The PDK used here is IHP SG13G2 with a modified .lib file: the timing, capacitance and power values were changed, while the .lef, .gds and wire RC files are unchanged. All results below are for the modified .lib, and differ from what the original PDK gives.

**src/rtl/vend_pkg.sv**
```systemverilog
`default_nettype none
// ============================================================================
//  Module   : vend_pkg
//  Brief    : Shared types and constants for the vending transaction block.
//  Revision : 1.0 - initial release
// ============================================================================
package vend_pkg;

    localparam int CREDIT_W = 8;

    typedef enum logic [1:0] {
        S_IDLE   = 2'd0,
        S_CREDIT = 2'd1,
        S_VEND   = 2'd2,
        S_CHANGE = 2'd3
    } state_t;

    localparam logic [1:0] COIN_5   = 2'b00;
    localparam logic [1:0] COIN_10  = 2'b01;
    localparam logic [1:0] COIN_25  = 2'b10;
    localparam logic [1:0] COIN_BAD = 2'b11;

    localparam logic [CREDIT_W-1:0] COIN_5_VAL  = 8'd5;
    localparam logic [CREDIT_W-1:0] COIN_10_VAL = 8'd10;
    localparam logic [CREDIT_W-1:0] COIN_25_VAL = 8'd25;

    localparam logic [1:0] PROD1     = 2'b00;
    localparam logic [1:0] PROD2     = 2'b01;
    localparam logic [1:0] PROD3     = 2'b10;
    localparam logic [1:0] PROD_NONE = 2'b11;

endpackage : vend_pkg
`default_nettype wire

```
**src/rtl/vend_timeout_timer.sv**
```systemverilog
`default_nettype none
// ============================================================================
//  Module   : vend_timeout_timer
//  Brief    : Inactivity counter with clear, enable and terminal-count flag.
//  Revision : 1.0 - initial release
// ============================================================================
module vend_timeout_timer #(
    parameter int TIMEOUT_CYCLES = 1000
) (
    input  logic clk,
    input  logic rst,
    input  logic i_clear,
    input  logic i_enable,
    output logic o_terminal
);

    localparam int c_width = (TIMEOUT_CYCLES > 1) ? $clog2(TIMEOUT_CYCLES) : 1;
    localparam logic [c_width-1:0] c_last = c_width'(TIMEOUT_CYCLES - 1);

    logic [c_width-1:0] r_count;

    always_ff @(posedge clk) begin
        if (rst || i_clear) begin
            r_count <= '0;
        end else if (i_enable && (r_count != c_last)) begin
            r_count <= r_count + 1'b1;
        end
    end

    assign o_terminal = i_enable && (r_count == c_last);

endmodule : vend_timeout_timer
`default_nettype wire

```
**src/rtl/vend_controller.sv**
```systemverilog
`default_nettype none
// ============================================================================
//  Module   : vend_controller
//  Brief    : Coin credit / selection / vend / change transaction FSM.
//  Revision : 1.0 - initial release
// ============================================================================
module vend_controller
    import vend_pkg::*;
#(
    parameter int PRICE1         = 15,
    parameter int PRICE2         = 20,
    parameter int PRICE3         = 25,
    parameter int MAX_CREDIT     = 100,
    parameter int TIMEOUT_CYCLES = 1000
) (
    input  logic                clk,
    input  logic                rst,
    input  logic                coin_valid,
    input  logic [1:0]          coin_type,
    input  logic                select_valid,
    input  logic [1:0]          select_code,
    input  logic                cancel,
    input  logic [3:0]          prod1_count,
    input  logic [3:0]          prod2_count,
    input  logic [3:0]          prod3_count,
    output logic [1:0]          product_sel,
    output logic                update_inventory,
    output logic                dispense,
    output logic                change_valid,
    output logic [CREDIT_W-1:0] change_out,
    output logic                coin_reject,
    output logic                sold_out,
    output logic                insufficient,
    output logic [CREDIT_W-1:0] credit
);

    localparam logic [CREDIT_W:0] c_max_credit = MAX_CREDIT[CREDIT_W:0];

    state_t                r_state, w_state_n;
    logic [CREDIT_W-1:0]   r_credit, w_credit_n, r_change_out;
    logic [1:0]            r_sel, w_sel_n;
    logic                  r_change_valid;
    logic [CREDIT_W-1:0]   w_coin_val;
    logic [CREDIT_W:0]     w_sum;
    logic                  w_coin_ok;
    logic [3:0]            w_count;
    logic                  w_timeout;
    logic                  w_coin_reject, w_sold_out, w_insufficient;

    function automatic logic [CREDIT_W-1:0] price_of(input logic [1:0] code);
        case (code)
            PROD1:   price_of = CREDIT_W'(PRICE1);
            PROD2:   price_of = CREDIT_W'(PRICE2);
            PROD3:   price_of = CREDIT_W'(PRICE3);
            default: price_of = '0;
        endcase
    endfunction

    always_comb begin
        w_coin_val = '0;
        case (coin_type)
            COIN_5:  w_coin_val = COIN_5_VAL;
            COIN_10: w_coin_val = COIN_10_VAL;
            COIN_25: w_coin_val = COIN_25_VAL;
            default: w_coin_val = '0;
        endcase
    end

    always_comb begin
        w_count = '0;
        case (select_code)
            PROD1:   w_count = prod1_count;
            PROD2:   w_count = prod2_count;
            PROD3:   w_count = prod3_count;
            default: w_count = '0;
        endcase
    end

    // 9-bit sum so an over-limit coin can never wrap into an acceptable value
    assign w_sum     = {1'b0, r_credit} + {1'b0, w_coin_val};
    assign w_coin_ok = coin_valid && (coin_type != COIN_BAD) && (w_sum <= c_max_credit);

    vend_timeout_timer #(
        .TIMEOUT_CYCLES (TIMEOUT_CYCLES)
    ) u_timer (
        .clk        (clk),
        .rst        (rst),
        .i_clear    ((r_state != S_CREDIT) || coin_valid || select_valid || cancel),
        .i_enable   (r_state == S_CREDIT),
        .o_terminal (w_timeout)
    );

    always_comb begin
        w_state_n      = r_state;
        w_credit_n     = r_credit;
        w_sel_n        = r_sel;
        w_coin_reject  = 1'b0;
        w_sold_out     = 1'b0;
        w_insufficient = 1'b0;
        case (r_state)
            S_IDLE: begin
                if (w_coin_ok) begin
                    w_credit_n = w_sum[CREDIT_W-1:0];
                    w_state_n  = S_CREDIT;
                end else if (coin_valid) begin
                    w_coin_reject = 1'b1;
                end
            end
            S_CREDIT: begin
                if (cancel) begin
                    w_state_n     = S_CHANGE;
                    w_coin_reject = coin_valid;
                end else if (select_valid && (select_code != PROD_NONE) &&
                             (w_count != 4'd0) && (r_credit >= price_of(select_code))) begin
                    w_sel_n       = select_code;
                    w_state_n     = S_VEND;
                    w_coin_reject = coin_valid;
                end else begin
                    if (select_valid && (select_code != PROD_NONE)) begin
                        w_sold_out     = (w_count == 4'd0);
                        w_insufficient = (w_count != 4'd0);
                    end
                    if (w_coin_ok) begin
                        w_credit_n = w_sum[CREDIT_W-1:0];
                    end else if (coin_valid) begin
                        w_coin_reject = 1'b1;
                    end
                    if (w_timeout && !coin_valid && !select_valid) begin
                        w_state_n = S_CHANGE;
                    end
                end
            end
            S_VEND: begin
                w_credit_n    = r_credit - price_of(r_sel);
                w_state_n     = S_CHANGE;
                w_coin_reject = coin_valid;
            end
            S_CHANGE: begin
                w_credit_n    = '0;
                w_state_n     = S_IDLE;
                w_coin_reject = coin_valid;
            end
            default: w_state_n = S_IDLE;
        endcase
    end

    always_ff @(posedge clk) begin
        if (rst) begin
            r_state        <= S_IDLE;
            r_credit       <= '0;
            r_sel          <= PROD1;
            r_change_out   <= '0;
            r_change_valid <= 1'b0;
        end else begin
            r_state        <= w_state_n;
            r_credit       <= w_credit_n;
            r_sel          <= w_sel_n;
            r_change_valid <= (w_state_n == S_CHANGE) && (w_credit_n != '0);
            if (w_state_n == S_CHANGE) begin
                r_change_out <= w_credit_n;
            end
        end
    end

    assign product_sel      = r_sel;
    assign update_inventory = (r_state == S_VEND);
    assign dispense         = (r_state == S_VEND);
    assign change_valid     = r_change_valid;
    assign change_out       = r_change_out;
    assign coin_reject      = w_coin_reject;
    assign sold_out         = w_sold_out;
    assign insufficient     = w_insufficient;
    assign credit           = r_credit;

endmodule : vend_controller
`default_nettype wire

```
**config.mk**
```make
export PLATFORM = ihp-sg13g2
export DESIGN_NAME = vend_controller
export DESIGN_NICKNAME = d
export VERILOG_FILES = /design/src/rtl/vend_pkg.sv /design/src/rtl/vend_timeout_timer.sv /design/src/rtl/vend_controller.sv
export SDC_FILE = /design/constraint.sdc
export NUM_CORES = 1
export LEC_CHECK = 0
export BUFFER_PORTS_ARGS = -buffer_cell sg13g2_buf_4
export CELL_PAD_IN_SITES_DETAIL_PLACEMENT = 0
export CELL_PAD_IN_SITES_GLOBAL_PLACEMENT = 1
export CORE_MARGIN = 20
export CORE_UTILIZATION = 48
export CTS_BUF_LIST = sg13g2_buf_2
export DETAILED_ROUTE_END_ITERATION = 16
export LIB_FILES = /design/modified/sg13g2_stdcell_typ_1p20V_25C.lib
export PLACE_DENSITY_LB_ADDON = 0.1
export SETUP_SLACK_MARGIN = 0.1
export SKIP_CTS_REPAIR_TIMING = 1
export SLEW_MARGIN = 20
export SYNTH_ARGS = -nofsm -noshare
export SYNTH_HDL_FRONTEND = slang
export SYNTH_SLANG_ARGS = --single-unit
```
**constraint.sdc**
```tcl
create_clock -name clk -period 2.7 [get_ports clk]
set_input_delay 0.27 -clock clk [delete_from_list [all_inputs] [get_ports clk]]
set_output_delay 0.27 -clock clk [all_outputs]
set_load 0.01 [all_outputs]
```
**ihp-sg13g2_excerpts/config.mk**
```make
# From ihp-sg13g2/config.mk (excerpt)
# A value set with ?= is a default, which the design's own settings replace.
export DONT_USE_CELLS += \
sg13g2_lgcp_1 \
sg13g2_sighold \
sg13g2_slgcp_1 \
sg13g2_dfrbp_2
export IO_PLACER_V ?= Metal2
export IO_PLACER_H ?= Metal3
export CORE_MARGIN ?= 17.5
export PLACE_DENSITY ?= 0.65
export MIN_ROUTING_LAYER    ?= Metal2
export MAX_ROUTING_LAYER    ?= Metal5
```
**ihp-sg13g2_excerpts/tech.lef**
```lef
# From ihp-sg13g2/lef/sg13g2_tech.lef (excerpt)
LAYER Metal1
  TYPE ROUTING ;
  DIRECTION HORIZONTAL ;
  PITCH 0.42 ;
  WIDTH 0.16 ;
END Metal1
LAYER Metal2
  TYPE ROUTING ;
  DIRECTION VERTICAL ;
  PITCH 0.48 ;
  WIDTH 0.20 ;
END Metal2
LAYER Metal3
  TYPE ROUTING ;
  DIRECTION HORIZONTAL ;
  PITCH 0.42 ;
  WIDTH 0.20 ;
END Metal3
LAYER Metal4
  TYPE ROUTING ;
  DIRECTION VERTICAL ;
  PITCH 0.48 ;
  WIDTH 0.20 ;
END Metal4
LAYER Metal5
  TYPE ROUTING ;
  DIRECTION HORIZONTAL ;
  PITCH 0.42 ;
  WIDTH 0.20 ;
END Metal5
# From ihp-sg13g2/lef/sg13g2_stdcell.lef (excerpt)
SITE CoreSite
  CLASS CORE ;
  SIZE 0.48 BY 3.78 ;
END CoreSite
```
**ihp-sg13g2_excerpts/setRC.tcl**
```tcl
# From ihp-sg13g2/setRC.tcl (excerpt)
# Resistance in kohm and capacitance in pF, per um of wire. Final timing uses extracted values instead.
set_layer_rc -layer Metal2 -resistance 2.53519E-03 -capacitance 1.69121E-04
set_layer_rc -layer Metal3 -resistance 1.54329E-03 -capacitance 1.82832E-04
set_layer_rc -layer Metal4 -resistance 6.31424E-04 -capacitance 1.66454E-04
set_layer_rc -layer Metal5 -resistance 6.84051E-04 -capacitance 8.57431E-05
set_wire_rc -signal -resistance 2.07259E-03 -capacitance 1.73072E-04
set_wire_rc -clock -resistance 2.48603E-03 -capacitance 1.44812E-04
```
**ihp-sg13g2_excerpts/modified/cells.lib**
```liberty
/* modified .lib (not the original values) */
/* Excerpt of the modified library that the flow read. It holds, for a selection of cell families,
   the type with the most instances after synthesis. Some cells of the worst setup path after layout
   are included. Delay tables are given for some arcs of that path, cut to the rows and columns near
   its slews and loads. Of an arc's conditions, only those that set its delay on the path are kept.
   Further tables are examples, with their first few index points only. Other cells, attributes and
   tables are omitted. */
/* /design/modified/sg13g2_stdcell_typ_1p20V_25C.lib (modified) */
library (sg13g2_stdcell_typ_1p20V_25C) {
  delay_model : table_lookup;
  capacitive_load_unit (1,pf);
  leakage_power_unit : "1pW";
  time_unit : "1ns";
  voltage_unit : "1V";
  input_threshold_pct_fall : 50;
  input_threshold_pct_rise : 50;
  nom_voltage : 1.2;
  output_threshold_pct_fall : 50;
  output_threshold_pct_rise : 50;
  slew_lower_threshold_pct_fall : 20;
  slew_lower_threshold_pct_rise : 20;
  slew_upper_threshold_pct_fall : 80;
  slew_upper_threshold_pct_rise : 80;
  power_lut_template (POWER_7x7ds1) {
    variable_1 : input_transition_time;
    variable_2 : total_output_net_capacitance;
  }
  lu_table_template (TIMING_DELAY_7x7ds1) {
    variable_1 : input_net_transition;
    variable_2 : total_output_net_capacitance;
  }
  power_lut_template (passive_POWER_7x1ds1) {
    variable_1 : input_transition_time;
  }
  cell (sg13g2_a21oi_1) {
    area : 9.072;
    cell_leakage_power : 282.758;
    pin (Y) {
      direction : "output";
      function : "!((A1*A2)+B1)";
      internal_power () {
        related_pin : "B1";
        rise_power (POWER_7x7ds1) {
          index_1 ("0.0186, 0.0966, 0.174");
          index_2 ("0.001, 0.0234, 0.039");
          values ( \
            "0.00222683, 0.00267113, 0.00263014", \
            "0.0021678, 0.00242401, 0.0024717", \
            "0.00232072, 0.002348, 0.00240708" \
          );
        }
      }
    }
    pin (A1) {
      direction : "input";
      capacitance : 0.00349615;
      rise_capacitance : 0.00346367;
      fall_capacitance : 0.00352863;
    }
    pin (A2) {
      direction : "input";
      capacitance : 0.00353741;
      rise_capacitance : 0.00359115;
      fall_capacitance : 0.00348367;
    }
    pin (B1) {
      direction : "input";
      capacitance : 0.00333882;
      rise_capacitance : 0.00342061;
      fall_capacitance : 0.00325704;
    }
  }
  cell (sg13g2_a221oi_1) {
    area : 14.5152;
    pin (Y) {
      direction : "output";
      function : "!((A1*A2)+(B1*B2)+C1)";
      timing () {
        related_pin : "B1";
        timing_sense : negative_unate;
        timing_type : combinational;
        when : "(A1 * !A2 * B2 * !C1)";
        cell_rise (TIMING_DELAY_7x7ds1) {
          index_1 ("0.0186, 0.0966");
          index_2 ("0.001, 0.0234");
          values ( \
            "0.112614, 0.349554", \
            "0.144084, 0.384621" \
          );
        }
      }
    }
    pin (A1) {
      direction : "input";
      capacitance : 0.0034412;
      rise_capacitance : 0.00341185;
      fall_capacitance : 0.00347055;
    }
    pin (A2) {
      direction : "input";
      capacitance : 0.00348287;
      rise_capacitance : 0.00353888;
      fall_capacitance : 0.00342686;
    }
    pin (B1) {
      direction : "input";
      capacitance : 0.00339245;
      rise_capacitance : 0.0033828;
      fall_capacitance : 0.00340211;
    }
    pin (B2) {
      direction : "input";
      capacitance : 0.00350388;
      rise_capacitance : 0.00357889;
      fall_capacitance : 0.00342889;
    }
    pin (C1) {
      direction : "input";
      capacitance : 0.00331284;
      rise_capacitance : 0.00340271;
      fall_capacitance : 0.00322298;
    }
  }
  cell (sg13g2_and2_1) {
    area : 9.072;
    cell_leakage_power : 272.468;
    pin (X) {
      direction : "output";
      function : "(A*B)";
      timing () {
        related_pin : "A";
        timing_sense : positive_unate;
        timing_type : combinational;
        cell_rise (TIMING_DELAY_7x7ds1) {
          index_1 ("0.0186, 0.0966, 0.174");
          index_2 ("0.001, 0.0234, 0.039");
          values ( \
            "0.0722643, 0.147239, 0.194876", \
            "0.107351, 0.183387, 0.23094", \
            "0.130376, 0.207313, 0.255112" \
          );
        }
      }
    }
    pin (A) {
      direction : "input";
      capacitance : 0.00266969;
      rise_capacitance : 0.00267159;
      fall_capacitance : 0.00266778;
    }
    pin (B) {
      direction : "input";
      capacitance : 0.00266293;
      rise_capacitance : 0.00271897;
      fall_capacitance : 0.00260688;
    }
  }
  cell (sg13g2_buf_1) {
    area : 7.2576;
    cell_leakage_power : 204.086;
    pin (X) {
      direction : "output";
      function : "A";
      timing () {
        related_pin : "A";
        timing_sense : positive_unate;
        timing_type : combinational;
        cell_rise (TIMING_DELAY_7x7ds1) {
          index_1 ("0.0186, 0.0966, 0.174");
          index_2 ("0.001, 0.0234, 0.039");
          values ( \
            "0.0397607, 0.092252, 0.127113", \
            "0.0663794, 0.119382, 0.1543", \
            "0.0830304, 0.136623, 0.171474" \
          );
        }
      }
    }
    pin (A) {
      direction : "input";
      capacitance : 0.00228602;
      rise_capacitance : 0.00231566;
      fall_capacitance : 0.00225639;
    }
  }
  cell (sg13g2_dfrbpq_1) {
    area : 48.9888;
    cell_leakage_power : 1107.82;
    pin (Q) {
      direction : "output";
      function : "IQ";
      timing () {
        related_pin : "CLK";
        timing_sense : non_unate;
        timing_type : rising_edge;
        cell_rise (TIMING_DELAY_7x7ds1) {
          index_1 ("0.0186, 0.0966");
          index_2 ("0.0234, 0.039");
          values ( \
            "0.183891, 0.219844", \
            "0.215553, 0.251601" \
          );
        }
      }
    }
    pin (CLK) {
      direction : "input";
      capacitance : 0.00310204;
      rise_capacitance : 0.00332567;
      fall_capacitance : 0.00284114;
      internal_power () {
        rise_power (passive_POWER_7x1ds1) {
          index_1 ("0.0186, 0.0966, 0.174");
          values ( \
            "0.0129248, 0.0124728, 0.0125037" \
          );
        }
      }
    }
    pin (D) {
      direction : "input";
      capacitance : 0.00158997;
      rise_capacitance : 0.00157867;
      fall_capacitance : 0.00160129;
    }
    pin (RESET_B) {
      direction : "input";
      capacitance : 0.00569706;
      rise_capacitance : 0.00570818;
      fall_capacitance : 0.00568779;
    }
    ff (IQ,IQN) {
      clear : "RESET_B'";
      clocked_on : "CLK";
      next_state : "D";
    }
  }
  cell (sg13g2_inv_1) {
    area : 5.4432;
    cell_leakage_power : 138.607;
    pin (Y) {
      direction : "output";
      function : "!(A)";
      timing () {
        related_pin : "A";
        timing_sense : negative_unate;
        timing_type : combinational;
        cell_rise (TIMING_DELAY_7x7ds1) {
          index_1 ("0.0186, 0.0966");
          index_2 ("0.001, 0.0234");
          values ( \
            "0.0141896, 0.0585789", \
            "0.027485, 0.0878915" \
          );
        }
      }
    }
    pin (A) {
      direction : "input";
      capacitance : 0.0029248;
      rise_capacitance : 0.00297758;
      fall_capacitance : 0.00287202;
    }
  }
  cell (sg13g2_mux2_1) {
    area : 18.144;
    cell_leakage_power : 438.483;
    pin (X) {
      direction : "output";
      function : "(!S*A0)+(S*A1)";
      timing () {
        related_pin : "A0";
        timing_sense : positive_unate;
        timing_type : combinational;
        cell_rise (TIMING_DELAY_7x7ds1) {
          index_1 ("0.0186, 0.0966");
          index_2 ("0.001, 0.0234");
          values ( \
            "0.0521009, 0.0986729", \
            "0.0755211, 0.122313" \
          );
        }
      }
    }
    pin (A0) {
      direction : "input";
      capacitance : 0.00347569;
      rise_capacitance : 0.00352876;
      fall_capacitance : 0.0034226;
    }
    pin (A1) {
      direction : "input";
      capacitance : 0.00360576;
      rise_capacitance : 0.00365862;
      fall_capacitance : 0.0035529;
    }
    pin (S) {
      direction : "input";
      capacitance : 0.00631289;
      rise_capacitance : 0.00637074;
      fall_capacitance : 0.00625504;
    }
  }
  cell (sg13g2_nand2_1) {
    area : 7.2576;
    cell_leakage_power : 142.992;
    pin (Y) {
      direction : "output";
      function : "!(A*B)";
    }
    pin (A) {
      direction : "input";
      capacitance : 0.00251076;
      rise_capacitance : 0.00254705;
      fall_capacitance : 0.00247447;
    }
    pin (B) {
      direction : "input";
      capacitance : 0.00259096;
      rise_capacitance : 0.00269355;
      fall_capacitance : 0.00248837;
    }
  }
  cell (sg13g2_nand3_1) {
    area : 9.072;
    pin (Y) {
      direction : "output";
      function : "!(A*B*C)";
      timing () {
        related_pin : "A";
        timing_sense : negative_unate;
        timing_type : combinational;
        cell_fall (TIMING_DELAY_7x7ds1) {
          index_1 ("0.0186, 0.0966, 0.174");
          index_2 ("0.001, 0.0234, 0.039, 0.0648");
          values ( \
            "0.0303114, 0.124368, 0.188581, 0.29457", \
            "0.0479002, 0.149786, 0.214365, 0.320606", \
            "0.0590869, 0.174107, 0.239964, 0.346404" \
          );
        }
      }
    }
    pin (A) {
      direction : "input";
      capacitance : 0.0025054;
      rise_capacitance : 0.00253669;
      fall_capacitance : 0.00247411;
    }
    pin (B) {
      direction : "input";
      capacitance : 0.00261826;
      rise_capacitance : 0.00270997;
      fall_capacitance : 0.00252654;
    }
    pin (C) {
      direction : "input";
      capacitance : 0.00259188;
      rise_capacitance : 0.00269722;
      fall_capacitance : 0.00248654;
    }
  }
  cell (sg13g2_nor2_1) {
    area : 7.2576;
    cell_leakage_power : 199.846;
    pin (Y) {
      direction : "output";
      function : "!(A+B)";
      internal_power () {
        related_pin : "B";
        rise_power (POWER_7x7ds1) {
          index_1 ("0.0186, 0.0966");
          index_2 ("0.001, 0.0234, 0.039");
          values ( \
            "0.00386465, 0.0045875, 0.00459184", \
            "0.00372033, 0.00414927, 0.00421072" \
          );
        }
      }
    }
    pin (A) {
      direction : "input";
      capacitance : 0.00276702;
      rise_capacitance : 0.00274108;
      fall_capacitance : 0.00279295;
    }
    pin (B) {
      direction : "input";
      capacitance : 0.00265634;
      rise_capacitance : 0.00272342;
      fall_capacitance : 0.00258926;
    }
  }
  cell (sg13g2_nor3_1) {
    area : 9.072;
    pin (Y) {
      direction : "output";
      function : "!(A+B+C)";
      timing () {
        related_pin : "B";
        timing_sense : negative_unate;
        timing_type : combinational;
        cell_fall (TIMING_DELAY_7x7ds1) {
          index_1 ("0.174, 0.3294");
          index_2 ("0.001, 0.0234");
          values ( \
            "0.0578227, 0.128551", \
            "0.0749047, 0.171606" \
          );
        }
      }
    }
    pin (A) {
      direction : "input";
      capacitance : 0.00273999;
      rise_capacitance : 0.00270282;
      fall_capacitance : 0.00277716;
    }
    pin (B) {
      direction : "input";
      capacitance : 0.00275026;
      rise_capacitance : 0.00274151;
      fall_capacitance : 0.00275901;
    }
    pin (C) {
      direction : "input";
      capacitance : 0.00263787;
      rise_capacitance : 0.00270832;
      fall_capacitance : 0.00256742;
    }
  }
  cell (sg13g2_o21ai_1) {
    area : 9.072;
    cell_leakage_power : 253.28;
    pin (Y) {
      direction : "output";
      function : "!((A1+A2)*B1)";
      timing () {
        related_pin : "A2";
        timing_sense : negative_unate;
        timing_type : combinational;
        cell_rise (TIMING_DELAY_7x7ds1) {
          index_1 ("0.0186, 0.0966, 0.174");
          index_2 ("0.001, 0.0234, 0.039");
          values ( \
            "0.0497112, 0.183909, 0.275176", \
            "0.0747128, 0.214193, 0.305759", \
            "0.0922607, 0.243776, 0.335713" \
          );
        }
      }
    }
    pin (A1) {
      direction : "input";
      capacitance : 0.00300068;
      rise_capacitance : 0.00308312;
      fall_capacitance : 0.00291824;
    }
    pin (A2) {
      direction : "input";
      capacitance : 0.00297313;
      rise_capacitance : 0.00313951;
      fall_capacitance : 0.00280676;
    }
    pin (B1) {
      direction : "input";
      capacitance : 0.00285657;
      rise_capacitance : 0.00293666;
      fall_capacitance : 0.00277648;
    }
  }
  cell (sg13g2_or2_1) {
    area : 9.072;
    cell_leakage_power : 150.512;
    pin (X) {
      direction : "output";
      function : "(A+B)";
      timing () {
        related_pin : "A";
        timing_sense : positive_unate;
        timing_type : combinational;
        cell_fall (TIMING_DELAY_7x7ds1) {
          index_1 ("0.0966, 0.174, 0.3294");
          index_2 ("0.001, 0.0234");
          values ( \
            "0.15261, 0.234448", \
            "0.178244, 0.262185", \
            "0.215419, 0.303631" \
          );
        }
      }
    }
    pin (A) {
      direction : "input";
      capacitance : 0.00283906;
      rise_capacitance : 0.00282819;
      fall_capacitance : 0.00284992;
    }
    pin (B) {
      direction : "input";
      capacitance : 0.00264169;
      rise_capacitance : 0.0027013;
      fall_capacitance : 0.00258206;
    }
  }
  cell (sg13g2_tiehi) {
    area : 7.2576;
    cell_leakage_power : 80.7119;
    pin (L_HI) {
      direction : "output";
      function : "1";
    }
  }
  cell (sg13g2_xnor2_1) {
    area : 14.5152;
    cell_leakage_power : 410.958;
    pin (Y) {
      direction : "output";
      function : "!(A^B)";
      timing () {
        related_pin : "A";
        timing_sense : non_unate;
        timing_type : combinational;
        cell_rise (TIMING_DELAY_7x7ds1) {
          index_1 ("0.0186, 0.0966, 0.174");
          index_2 ("0.001, 0.0234");
          values ( \
            "0.041341, 0.141675", \
            "0.0622727, 0.166123", \
            "0.0752759, 0.187239" \
          );
        }
      }
    }
    pin (A) {
      direction : "input";
      capacitance : 0.00528448;
      rise_capacitance : 0.00531568;
      fall_capacitance : 0.00525328;
    }
    pin (B) {
      direction : "input";
      capacitance : 0.00478301;
      rise_capacitance : 0.00480303;
      fall_capacitance : 0.00476299;
    }
  }
}
```
# results with the modified .lib
The excerpt's cells in the synthesized netlist
{ "synth_cell_usage": {"columns": ["cell_type", "count", "total_area_um2"], "rows": [
  ["nor2_1", 33, 239.5],
  ["dfrbpq_1", 31, 1518.7],
  ["a21oi_1", 27, 244.9],
  ["nand2_1", 25, 181.4],
  ["o21ai_1", 24, 217.7],
  ["nand3_1", 21, 190.5],
  ["inv_1", 18, 98.0],
  ["nor3_1", 14, 127.0],
  ["and2_1", 13, 117.9],
  ["a221oi_1", 8, 116.1],
  ["xnor2_1", 7, 101.6],
  ["or2_1", 5, 45.4],
  ["buf_1", 5, 36.3],
  ["mux2_1", 3, 54.4],
  ["tiehi", 1, 7.3],
  ["other types (16)", 64, 772.8],
  ["all cells", 299, 4069.5]
]} }

Cell delays on the worst setup path of the routed design
Loads are pin plus wire capacitance. Wire resistance can move a delay away from a plain table lookup.
{ "layout_launch": {"kind": "register to register", "launch_clock_arrival_ns": 0.1878} }
{ "layout_path_arcs": {"columns": ["cell_type", "arc", "edges", "input_wire_delay_ns", "input_slew_ns", "output_load_pF", "arc_delay_ns"], "rows": [
  ["dfrbpq_1", "CLK to Q", "rise to rise", 0.0000, 0.0431, 0.0269, 0.2016],
  ["buf_1", "A to X", "rise to rise", 0.0004, 0.0954, 0.0253, 0.1231],
  ["buf_1", "A to X", "rise to rise", 0.0002, 0.0877, 0.0194, 0.1067],
  ["nand3_1", "A to Y", "rise to fall", 0.0002, 0.0697, 0.0120, 0.0906],
  ["o21ai_1", "A2 to Y", "fall to rise", 0.0000, 0.0859, 0.0044, 0.0920],
  ["a21oi_1", "A2 to Y", "rise to fall", 0.0000, 0.0734, 0.0051, 0.0971],
  ["a221oi_1", "A2 to Y", "fall to rise", 0.0000, 0.0632, 0.0113, 0.2688],
  ["a21o_2", "B1 to X", "rise to rise", 0.0002, 0.2384, 0.0181, 0.1883],
  ["nand3_1", "A to Y", "rise to fall", 0.0000, 0.0652, 0.0271, 0.1547],
  ["or2_1", "A to X", "fall to fall", 0.0003, 0.1710, 0.0041, 0.1887],
  ["a221oi_1", "B1 to Y", "fall to rise", 0.0000, 0.0412, 0.0130, 0.2487],
  ["nor3_1", "B to Y", "rise to fall", 0.0001, 0.2617, 0.0045, 0.0808],
  ["a221oi_1", "B2 to Y", "fall to rise", 0.0000, 0.0552, 0.0020, 0.1535]
]} }
{ "layout_path_end": {"arrival_time_ns": 2.1844, "required_time_ns": 2.7692, "setup_slack_ns": 0.5849} }

# results with the modified .lib
==> metrics.csv <==
metric;value;unit
area after detailed placement;4850;sq um
full die area;17450;sq um
global-route Metal2 utilization;0.1774;
Warnings, synthesis;1;
timing-limited maximum frequency;0.4728;GHz
Final #Nets;407;
Initial DRC Count;134;
post-synthesis to final-layout area growth;21.31;%
post-synthesis area per instance;13.61;sq um
TritonCTS Sinks;31;
maximum net fanout on the critical path;6;
post-route minimum period;2.115;ns
clock root buffer master;buf_2;
Peak supply drop;2673;uV
most numerous cell types in the synthesized netlist;33 x nor2_1, 31 x dfrbpq_1, 27 x a21oi_1;
CTS max path bufs;2;
Syn Std Cell Area;4070;sq um
antenna violations before repair;0;
first-pass GRT wire length;14130;um
Core Area;7971;sq um
vias in the first global route;2337;
element type at the critical path end;flip-flop;
average via count per standard cell;5.982;
Finish-stage setup viols;0;
number of library cell types mapped by synthesis;31;
ranking of synthesized cells by area;dfrbpq_1 37%, a21oi_1 6.0%, nor2_1 5.9%;
critical hold path startpoint;rst;
P_leak;332.1;nW
total non-filler cell area in the finished layout;4937;sq um
measured slew at the worst slew-check pin;0.3239;ns
post-route DRC violation count;0;
final clock period utilization by the worst path;0.7834;
crit path launch;credit[1];
fraction of the yosys area taken by sequential cells;0.3732;
Filler Cell Count;450;
total half-perimeter wirelength after legalization and detailed placement;7115;um
standard-cell row count;23;
pin count of the biggest net entering global routing;9;
I/O pin count;45;
first-pass iteration count of the detailed router;4;
Routability Congestion;0.4967;
class of the tightest hold or removal check;input pin to flip-flop;
antenna violation net count after detailed routing;0;
Final Hold Violating Endpoints;0;
arrival time at the worst endpoint;2.18;ns
result of the run;finished clean;
clock-pin slew reported for the worst setup and hold paths after clock tree synthesis;0.05;ns
global route overflow;0;
width of the die;132.1;um
dominant combinational cell family by area after synthesis;simple AND/OR/NAND/NOR gates;
simple logic cell fraction of the synthesized area;0.3388;
height of the die;132.1;um
P per Cell Area;262.5;nW/um^2
count of H-tree levels built during CTS;3;
tap cells;0;
placement-stage worst setup slack;0.5944;ns
Fin Clk Skew;0.009766;ns
overall routing resource usage;0.07172;
effective utilization at floorplan;0.5106;
library cell with the largest summed area after synthesis;dfrbpq_1;
TritonCTS buffer count;9;
mux cell area share after synthesis;0.01338;
average detailed-routed wire length per instance;22.49;um
GR peak layer;Metal2;
global-route Metal3 utilization;0.1169;
Metal4 demand-to-capacity share in global routing;0;
via count of the routed design;2303;
clock insertion delay at the later pin of the skew report;0.19;ns
count of buffers inserted at the top-level ports;44;
Critical Path RT;2.77;ns
max-cap violation count;0;
post-synthesis xor/xnor area fraction;0.03567;
Worst Path Class, Setup;flip-flop to flip-flop;
diode count;0;
fraction of post-synthesis cell area in the top cell type by area;0.3732;
share of post-route cells with drive strength above 1;0.1429;
count leader, synth;nor2_1;
RSZ-0062 raised after global routing;false;
CTS tree;built;
overall power;0.001296;W
sort of element at the start of the critical path;flip-flop;
area used by multi-input combinational logic;2253;sq um
max_slew headroom;0.8708;
synthesized-area fraction occupied by ao, oa, aoi and oai cells;0.1658;
Syn Inst Count;299;
flip-flop cell with the highest count after synthesis;dfrbpq_1;
final worst slack;0.5849;ns
launch point of the worst reg-to-reg path;credit[1];
number of max-slew violations in the final report;0;
wirelength, routed;8657;um
Seq cells post-synth;31;
number of max-fanout violations in the final report;0;
Storage cell area;1519;sq um
TNS Setup;0;ns
cell usage in the layout, fill, tap and decap left out, types with 9 or more instances in the layout:
cell type	synthesis	final
buf_1	5	16
buf_4	3	44
and2_1	13	13
nor3_1	14	14
a21oi_1	27	27
nand4_1	9	9
nand2b_1	9	9
tiehi	1	31
nand2_1	25	25
buf_2	2	9
dfrbpq_1	31	31
nand3_1	21	21
inv_1	18	19
nor2_1	33	33
o21ai_1	24	24
report_power, final:
group / internal [W] / switching, W
sequential: 0.000778 / 0.0000221
clock: 0.0000780 / 0.000112
combinational: 0.000154 / 0.000152
worst max-delay path: stages, from the launching register on:
cell and delay, ns:
dfrbpq_1 0.20, buf_1 0.12, buf_1 0.11, nand3_1 0.09, o21ai_1 0.09, a21oi_1 0.10, a221oi_1 0.27, a21o_2 0.19
nand3_1 0.15, or2_1 0.19, a221oi_1 0.25, nor3_1 0.08, a221oi_1 0.15
registers in the layout, indices dropped and copies added, names as in the netlist:
name / cells
u_timer.r_count: 10
change_valid: 1
product_sel: 2
change_out: 8
credit: 8
r_state: 2
cells by family after synthesis:
logic type,after synthesis
buffers and inverters,32
muxes,3
and+or+nand+nor,155
xor gates and xnor gates,10
DFF,31
AOI/OAI and AO/OA,67
other,1
path summary, 6_finish.rpt:
kind	end	cells after the start	slack, ns
max	change_valid	12	0.58
min	credit[6]	2	0.20
max reg2reg	change_valid	12	0.58
min reg2reg	u_timer.r_count[9]	2	0.26
routing by layer:
metal / vias up / wire (um)
Metal4: 0 / 171
Metal3: 33 / 4050
Metal2: 1059 / 4434
Metal1: 1211 / -
Metal5: - / 0
metrics by stage:
step           utilization  hold slack [ns]  cells
2_1_floorplan            -           0.2350    329
5_1_grt             0.6194           0.1786    385
3_5_place_dp        0.6085           0.2479    375
6_report            0.6194           0.2049    385
4_1_cts             0.6194           0.1964    385
3_3_place_gp        0.6085           0.2452    375
final cells by class:
| type | instances | share of cell area |
|---|---|---|
| Clock buffer | 9 | 0.01654 |
| Clock inverter | 1 | 0.001103 |
| Inverter | 18 | 0.01985 |
| Multi-Input combinational cell | 235 | 0.4564 |
| Sequential cell | 31 | 0.3076 |
| Tie cell | 31 | 0.04557 |
| Timing Repair Buffer | 60 | 0.1529 |
No activity file was read; power rests on OpenSTA's default activity.
